### config.mk
export PLATFORM = asap7
export DESIGN_NAME = sprite_store_flat
export DESIGN_NICKNAME = d
export VERILOG_FILES = /design/src/rtl/sprite_store_if.sv /design/src/rtl/sprite_store.sv /design/src/flat_wrapper.sv
export SDC_FILE = /design/constraint.sdc
export NUM_CORES = 1
export LEC_CHECK = 0
export ABC_AREA = 1
export BUFFER_PORTS_ARGS = -buffer_cell BUFx2_ASAP7_75t_R
export CELL_PAD_IN_SITES_DETAIL_PLACEMENT = 1
export CELL_PAD_IN_SITES_GLOBAL_PLACEMENT = 1
export CORE_AREA = 1 1 29.1 29.3
export CORNER = WC
export CTS_CLUSTER_SIZE = 40
export DETAILED_ROUTE_END_ITERATION = 10
export DIE_AREA = 0 0 30.1 30.3
export PLACE_DENSITY = 0.93
export SYNTH_ARGS = -nofsm -noshare
export SYNTH_HDL_FRONTEND = slang
export SYNTH_SLANG_ARGS = --single-unit
### constraint.sdc
# times in ps, capacitances in fF
create_clock -name clk -period 480 [get_ports clk]
set_input_delay 24 -clock clk [delete_from_list [all_inputs] [get_ports clk]]
set_output_delay 24 -clock clk [all_outputs]
set_load 2 [all_outputs]
### src/rtl/sprite_store_if.sv
// Load-side handshake between the bitmap source and the sprite store.
// The source streams pixels on valid/ready; the store pulses load_done on swap.
interface sprite_store_if #(
  parameter int COLR_BITS = 4
);
  logic                 load_start;
  logic                 load_abort;
  logic                 load_valid;
  logic [COLR_BITS-1:0] load_data;
  logic                 load_ready;
  logic                 load_done;

  modport master (
    output load_start, load_abort, load_valid, load_data,
    input  load_ready, load_done
  );

  modport slave (
    input  load_start, load_abort, load_valid, load_data,
    output load_ready, load_done
  );
endinterface

### src/rtl/sprite_store.sv
// Double-buffered sprite bitmap: renderer reads the front bank with one cycle
// latency while a new bitmap streams into the back bank; banks swap at frame end.
module sprite_store #(
  parameter int WIDTH     = 8,
  parameter int HEIGHT    = 8,
  parameter int COLR_BITS = 4,
  parameter int ADDRW     = 6
) (
  input  logic                 clk,
  input  logic                 rst_n,
  input  logic [ADDRW-1:0]     pos,
  output logic [COLR_BITS-1:0] data_out,
  sprite_store_if.slave        ld,
  input  logic                 frame_end,
  output logic                 busy,
  output logic                 bank
);
  localparam int             NPIX = WIDTH * HEIGHT;
  localparam int             AW   = $clog2(NPIX);
  localparam logic [ADDRW:0] NPIX_W = (ADDRW+1)'(NPIX);
  localparam logic [ADDRW-1:0] LAST = ADDRW'(NPIX - 1);

  typedef enum logic [1:0] {IDLE, LOAD, WAIT_SWAP} state_t;

  state_t               state_q, state_d;
  logic [ADDRW-1:0]     waddr;
  logic                 wr_en, swap, start;
  logic                 done_q;
  logic [COLR_BITS-1:0] mem [2*NPIX];
  logic [AW:0]          rd_idx, wr_idx;
  logic                 pos_oob;

  assign ld.load_ready = (state_q == LOAD);
  assign ld.load_done  = done_q;
  assign busy          = (state_q != IDLE);

  always_ff @(posedge clk or negedge rst_n) begin
    if (!rst_n) state_q <= IDLE;
    else        state_q <= state_d;
  end

  // Abort outranks both a same-cycle write and a same-cycle frame_end.
  always_comb begin
    state_d = state_q;
    wr_en   = 1'b0;
    swap    = 1'b0;
    start   = 1'b0;
    case (state_q)
      IDLE: begin
        if (ld.load_start) begin
          state_d = LOAD;
          start   = 1'b1;
        end
      end
      LOAD: begin
        if (ld.load_abort) begin
          state_d = IDLE;
        end else if (ld.load_valid) begin
          wr_en = 1'b1;
          if (waddr == LAST) state_d = WAIT_SWAP;
        end
      end
      WAIT_SWAP: begin
        if (ld.load_abort) begin
          state_d = IDLE;
        end else if (frame_end) begin
          state_d = IDLE;
          swap    = 1'b1;
        end
      end
      default: state_d = IDLE;
    endcase
  end

  always_ff @(posedge clk or negedge rst_n) begin
    if (!rst_n) begin
      bank   <= 1'b0;
      waddr  <= '0;
      done_q <= 1'b0;
    end else begin
      done_q <= swap;
      if (swap)  bank <= ~bank;
      if (start) waddr <= '0;
      else if (wr_en) waddr <= waddr + 1'b1;
    end
  end

  assign wr_idx  = {~bank, waddr[AW-1:0]};
  assign rd_idx  = {bank, pos[AW-1:0]};
  assign pos_oob = ({1'b0, pos} >= NPIX_W);

  // Back-bank writes never alias the front bank, so reads see only old data.
  always_ff @(posedge clk) begin
    if (wr_en) mem[wr_idx] <= ld.load_data;
  end

  always_ff @(posedge clk or negedge rst_n) begin
    if (!rst_n)       data_out <= '0;
    else if (pos_oob) data_out <= '0;
    else              data_out <= mem[rd_idx];
  end
endmodule

### src/flat_wrapper.sv
// flat-port wrapper written by rule: the top's interface ports become plain ports
module sprite_store_flat 
#(
  parameter int WIDTH     = 8,
  parameter int HEIGHT    = 8,
  parameter int COLR_BITS = 4,
  parameter int ADDRW     = 6
)
  (clk, rst_n, pos, data_out, frame_end, busy, bank, ld_load_start, ld_load_abort, ld_load_valid, ld_load_data, ld_load_ready, ld_load_done);
  sprite_store_if #(.COLR_BITS(COLR_BITS)) ld_i ();
  input  logic clk;
  input  logic rst_n;
  input  logic [ADDRW-1:0] pos;
  output logic [COLR_BITS-1:0] data_out;
  input  logic frame_end;
  output logic busy;
  output logic bank;
  input wire logic [$bits(ld_i.load_start)-1:0] ld_load_start;
  input wire logic [$bits(ld_i.load_abort)-1:0] ld_load_abort;
  input wire logic [$bits(ld_i.load_valid)-1:0] ld_load_valid;
  input wire logic [$bits(ld_i.load_data)-1:0] ld_load_data;
  output wire logic [$bits(ld_i.load_ready)-1:0] ld_load_ready;
  output wire logic [$bits(ld_i.load_done)-1:0] ld_load_done;
  assign ld_i.load_start = ld_load_start;
  assign ld_i.load_abort = ld_load_abort;
  assign ld_i.load_valid = ld_load_valid;
  assign ld_i.load_data = ld_load_data;
  assign ld_load_ready = ld_i.load_ready;
  assign ld_load_done = ld_i.load_done;
  sprite_store #(.WIDTH(WIDTH), .HEIGHT(HEIGHT), .COLR_BITS(COLR_BITS), .ADDRW(ADDRW)) u_core (.clk(clk), .rst_n(rst_n), .pos(pos), .data_out(data_out), .ld(ld_i), .frame_end(frame_end), .busy(busy), .bank(bank));
endmodule
==> qor.csv, run 1 <==
metric;value;unit
grt_pass1_vias;25300;
synth_area;399;um2
dp_hpwl;6120;um
status;completed;
place_ws;-11.9;ps
p_leak;5100;nW
firstDrtPassIters;4;
finalWirelength;9380;um
synth_comb_area_leader;compound AO/OA/AOI/OAI gates;
finalHoldViolations;0;
clockBufferDepth;3;
synth-adder-area-share;0;
placed_area;404;um2
synth-compound-area-share;0.281;
cp.required;621;ps
grt_pass1_wl;14100;um
core_region_area;787;um2
grt_usage;0.122;
cp.arrival;616;ps
cts_root_buf;BUFx8;
setup_viol;0;
layout_setup_ws;5.13;ps
cts_tree;built;
ios;24;
yosysWarningCount;1;
place_congestion;0.568;
total_power;2.25;mW
irDropWorstVdd;3.18;mV
seq_area_frac_synth;0.388;
rows;104;
finClkSkew;20.1;ps
synthSimpleGateAreaFrac;0.250;
cts_inserted_buffers;29;
routed.top_layer;M5;
critPathCaptureType;flop;
layout_commonest_cell;DFFHQNx1;
drv_cap;0;
cp_max_fo;12;
synthDistinctLibCells;33;
reg2reg_slack;5;ps
syn_area_per_cell;0.123;um2
syn2layout_area_growth;5.81;%
slew_violations;0;
fin_crit_sh;0.989;
antenna_left;0;
drcViolationCount;0;
overflow;0;
start_kind;flop;
synth-seq-cells;526;
maxSlewHeadroom;0.122;
stdcell_area;422;um2
detail_route.wl_per_cell;2.65;um
rsz0062_at_grt;no;
period_needed;475;ps
die_w;30.1;um
dp_cells;3453;
nFillCells;5464;
instances_no_fill;3547;
die_y;30.3;um
drt-m2-wl;3380;um
drt_iter0_drc;611;
cts.reportedPaths.clkPinSlew;26;ps
die-area;912;um2
grt_start_max_net_pins;78;
power_density;5340;nW/um2
port_buffers;23;
synth_xor_area_frac;0.000402;
m4WireLength;973;um
max_freq;2110;MHz
num_vias;27300;
drive_gt1_frac;0.185;
syn_inst;3247;
clock_latency;151;ps
hp-class;in2reg;
worst_pin_slew;281;ps
critical_path_class;reg2reg;
m3_wirelength;4890;um
antenna_cells;0;
most-common-layout-cells;DFFHQNx1 (512), NOR2x1 (480), AO21x1 (441), NAND2x1 (355), AOI21x1 (348);
start_util;0.507;
htree_levels;1;
nets;3279;
clock_sinks;526;
vias_per_cell;7.70;
## worst max-delay path, cell delays in order, from the launching register on
cell         delay, ps
DFFASRHQNx1        122
NAND2x1             48
NOR2x1              30
BUFx3               82
NAND2x1             96
NOR2x1              33
AO21x2              46
## logic make-up after synthesis
kind of cell    after synthesis
simple gates               1092
compound gates             1091
buf+inv                     536
flops                       526
xor+xnor                      1
other cells                   1
## cell usage after synthesis (all sizes together)
| cell type | count | area share |
|---|---|---|
| AND3 | 44 | 0.0097 |
| OAI21 | 157 | 0.046 |
| NAND2 | 417 | 0.099 |
| INV | 329 | 0.036 |
| BUF | 207 | 0.044 |
| AND4 | 2 | 0.00051 |
| DFFASRHQN | 14 | 0.013 |
| AO21 | 443 | 0.097 |
| NOR2 | 507 | 0.11 |
| OR3 | 2 | 0.00044 |
| OA211 | 2 | 0.00058 |
| TIEHI | 1 | 0.00011 |
| AOI21 | 348 | 0.10 |
| XOR2 | 1 | 0.00040 |
| OA21 | 141 | 0.036 |
| DFFHQN | 512 | 0.37 |
| AND2 | 43 | 0.011 |
| OR2 | 77 | 0.017 |
## layer usage
layer / vias up / global-route usage
M4: 105 / 0.0145
M3: 1496 / 0.266
M7: - / 0
M6: 0 / 0
M5: 0 / 0.0136
M1: 10400 / -
M2: 15300 / 0.292
## sequential cells by signal, indices dropped and copies added, names as in the netlist
signal,cells
u_core.mem,512
u_core.waddr,6
u_core.data_out,4
u_core.state_q,2
u_core.bank,1
u_core.ld.load_done,1
## final cells by class
class	count	area (um2)	area share
timing repair buffer	179	17.2	0.0406
clock inverter	9	1.06	0.00252
clock buffer	45	12.2	0.0288
inverter	329	14.9	0.0354
tie	14	0.612	0.00145
tap	261	7.61	0.0180
sequential	526	155	0.366
multi-input combinational	2184	214	0.507
## through the flow
step	setup TNS (ps)	hold WS (ps)	util
after CTS	0	0.249	0.535
final	0	11.1	0.536
after global routing	0	1.82	0.536
after floorplan	0	-4.25	-
after global placement	-15.3	45.3	0.513
after detailed placement	-689	45.2	0.513
## final timing paths
kind                                             start                            end  depth (start not counted)
hold / removal                           ld_load_valid    u_core.waddr[5]$_DFFE_PN0P_                          5
setup / recovery           u_core.waddr[0]$_DFFE_PN0P_    u_core.mem[36][2]$_DFFE_PP_                          6
min in group asynchronous                        rst_n  u_core.state_q[1]$_DFFE_PN0P_                          7
hold reg to reg            u_core.mem[65][0]$_DFFE_PP_    u_core.mem[65][0]$_DFFE_PP_                          2
setup reg to reg           u_core.waddr[0]$_DFFE_PN0P_    u_core.mem[36][2]$_DFFE_PP_                          6
max in group asynchronous                        rst_n   u_core.data_out[2]$_DFF_PN0_                          7
## where the power goes
group          switching, mW  internal [mW]  total [mW]
logic                  0.235          0.129       0.368
clock network          0.370          0.429       0.799
registers             0.0198           1.06        1.09
total                  0.625           1.62        2.25
## repair_timing
item | 4_1_cts | 5_1_grt
gates cloned | 0 | 0
setup endpoints to repair | 96 | 202
hold endpoints to repair | 63 | 0
hold buffers | 32 | 0
gates resized for setup | 28 | 14
setup buffers | 0 | 8
pin swaps | 0 | 3
(Power assumes the default switching activity.)
==> inputs of run 2 (changes only) <==
Settings changed: ABC_AREA 1 to default, CORE_AREA 1 1 29.1 29.3 to 1 1 27.9 28.1, DIE_AREA 0 0 30.1 30.3 to 0 0 28.9 29.1.
==> run 2 against run 1 <==
Net effect:
- the flow now finishes with violations (setup timing)
- fmax shrank 5.5%
- largest power group unchanged
- critical path depth rose by 2
- count of clock-buffer cells in the layout increased by 2
- area after synthesis shrank 8.4%
- critical endpoint is now u_core.mem[95][1]$_DFFE_PP_
- synthesized cell count decreased by 9.8%
- combinational power decreased by 32%
- non-clock buffer count rose by 42
- clock skew is 0.38 ps higher
==> qor.csv, run 2 <==
metric;value;unit;change
nets;2989;;-8.8%
drcViolationCount;0;;unchanged
grt_usage;0.129;;+0.00733
cp.required;600;ps;-21 ps
status;finished, violations left;;
dp_cells;3149;;-8.8%
finalSetupTns;-661;ps;-661 ps
m3_wirelength;4880;um;-0.18%
max_freq;1990;MHz;-5.5%
die_y;29.1;um;-4.0%
clock_sinks;526;;unchanged
reg2reg_slack;-23;ps;-28 ps
yosys.area.top_type;DFFHQNx1;;
core_region_area;725;um2;-7.9%
rr_startpoint;u_core.state_q[1]$_DFFE_PN0P_;;
place_congestion;0.615;;+8.2%
synth_top_area_frac;0.408;;+0.0342
cp_top_family;simple AND/OR/NAND/NOR gates;;
layout_setup_ws;-22.5;ps;-27.7 ps
cts.reportedPaths.clkPinSlew;29;ps;+3 ps
power_density;5460;nW/um2;+2.4%
finalWirelength;9400;um;+0.17%
setup.worst_path.start;u_core.state_q[1]$_DFFE_PN0P_;;
slowest_stage;DFFASRHQNx1;;
htree_levels;1;;unchanged
top_register;u_core.mem;;
ios;24;;unchanged
synth.most_common_cell;DFFHQNx1;;
hp-start;ld_load_start;;
start_kind;flop;;
drt_iter0_drc;696;;+14%
worst_pin_slew;186;ps;-94.7 ps
clockBufferDepth;3;;unchanged
top_regs;u_core.mem x512, u_core.waddr x6, u_core.data_out x4;;
port_buffers;23;;unchanged
synth-seq-cells;526;;unchanged
antenna_cells;0;;unchanged
cp.arrival;623;ps;+7 ps
cts_tree;built;;
drv_cap;0;;unchanged
detail_route.wl_per_cell;2.89;um;+9.4%
num_vias;26400;;-3.5%
maxSlewHeadroom;0.418;;+0.296
firstDrtPassIters;4;;unchanged
die_w;28.9;um;-4.0%
grt_start_max_net_pins;65;;-17%
m4WireLength;1150;um;+18%
critical_path_class;reg2reg;;
drive_gt1_frac;0.288;;+0.103
drt-m2-wl;3120;um;-7.7%
setup_viol;71;;+71
rows;100;;-3.8%
irDropWorstVdd;3.75;mV;+18%
synth.area.top_cells;DFFHQNx1 (41%), AO21x1 (11%), NAND2x1 (8.9%);;
finClkSkew;20.5;ps;+0.380 ps
overflow;0;;unchanged
yosysWarningCount;1;;unchanged
finalHoldViolations;0;;unchanged
nFillCells;4865;;-11%
syn_inst;2928;;-9.8%
dp_hpwl;5960;um;-2.7%
p_leak;5060;nW;-0.68%
slew_violations;0;;unchanged
antenna_left;0;;unchanged
clock_latency;152;ps;about the same
crit_path_cell_trace;INVx1 -> OR4x1 -> OR4x1 -> OR3x1 -> BUFx3 -> OR2x6 -> NAND2x1 -> OA21x2;;
stdcell_area;395;um2;-6.3%
max_stage_delay;93;ps;-29 ps
vias_per_cell;8.12;;+5.4%
cpMostUsedCell;OR4x1;;
rsz0062_at_grt;yes;;
largest_reg_flops;512;;unchanged
synth_area;366;um2;-8.4%
whs;10.7;ps;-0.378 ps
syn_area_per_cell;0.125;um2;+1.6%
synthDistinctLibCells;33;;unchanged
start_util;0.505;;-0.00248
cp_max_fo;8;;-4
fin_crit_sh;1.05;;+0.0576
cts_root_buf;BUFx8;;
die-area;841;um2;-7.8%
period_needed;503;ps;+27.7 ps
ys_top_cells_by_count;DFFHQNx1 (512), AO21x1 (440), NAND2x1 (374);;
ys.flop_type;DFFHQNx1;;
async_flop_share;0.0266;;unchanged
instances_no_fill;3247;;-8.5%
cp_num_buf_inv;2;;+1
placed_area;374;um2;-7.4%
layout_commonest_cell;DFFHQNx1;;
cts_inserted_buffers;29;;unchanged
hp-class;in2reg;;
seq_area_frac_synth;0.423;;+0.0354
grt_pass1_wl;14000;um;-1.1%
critPathCaptureType;flop;;
grt_pass1_vias;25000;;-1.1%
most-common-layout-cells;DFFHQNx1 (512), AO21x1 (440), NAND2x1 (362), NOR2x1 (352), INVx1 (244);;
violations;setup timing;;
syn2layout_area_growth;8.16;%;
run 2: changes by cell type after synthesis, moves of 79 or more:
cell / delta
BUFx2: +81
INVx1: -79
OAI21x1: -150
NOR2x1: -152
OA211x2: +229
AOI21x1: -343
run 2: worst register-to-register path: stages, from the launching register on:
cell,delay (ps)
DFFASRHQNx1,93
INVx1,24
OR4x1,74
OR4x1,73
OR3x1,60
BUFx3,42
OR2x6,50
NAND2x1,25
OA21x2,35
run 2: cell type report:
class,instances,area [um2],share of cell area
Clock buffer,47,13.0,0.0328
Timing Repair Buffer,221,21.7,0.0548
Multi-Input combinational cell,1934,187,0.472
Sequential cell,526,155,0.391
Tie cell,14,0.612,0.00155
Inverter,247,10.9,0.0275
Tap cell,251,7.32,0.0185
Clock inverter,7,0.714,0.00181
run 2: report_power, final:
part           switching [mW]  total (mW)  leakage, nW  internal [mW]
logic                   0.133       0.252         3080          0.116
registers              0.0240        1.08         1690           1.06
clock network           0.367       0.825          291          0.457
run 2: through the flow:
step | utilization | worst slack (ps) | power [mW]
floorplan | - | -42.2 | 1.31
global placement | 0.516 | -13.6 | 1.35
detailed placement | 0.516 | -15.1 | 1.35
CTS | 0.543 | -12.8 | 2.15
global route | 0.546 | -25.2 | 2.19
finish | 0.546 | -22.5 | 2.16
run 2: final timing paths:
path,end,cells past startpoint
worst min-delay path,u_core.waddr[0]$_DFFE_PN0P_,6
min in group asynchronous,u_core.data_out[0]$_DFF_PN0_,7
worst max-delay path,u_core.mem[95][1]$_DFFE_PP_,8
worst min register to register,u_core.mem[108][0]$_DFFE_PP_,1
worst max register to register,u_core.mem[95][1]$_DFFE_PP_,8
max in group asynchronous,u_core.state_q[0]$_DFFE_PN0P_,8
run 2: logic make-up after synthesis:
family / after synthesis / synth area share
buf+inv: 467 / 0.0793
other cells: 1 / 0.000120
simple gates: 1040 / 0.251
compound gates: 890 / 0.245
flops: 526 / 0.423
xor+xnor: 4 / 0.00175
run 2: repair_timing:
item / 4_1_cts / 5_1_grt
pin swaps: 12 / 18
setup buffers: 5 / 9
gates resized for setup: 81 / 24
hold buffers: 31 / 0
gates cloned: 1 / 0
setup endpoints to repair: 336 / 261
endpoints found under the hold margin: 117 / 0
run 2: routing by layer:
metal | vias up | global-route usage | part of all wire
M1 | 9820 | - | -
M2 | 14600 | 0.294 | 0.33
M3 | 1773 | 0.284 | 0.52
M4 | 166 | 0.0241 | 0.12
M5 | 4 | 0.0228 | 0.025
M6 | 0 | 0 | 0.00043
M7 | - | 0 | 0
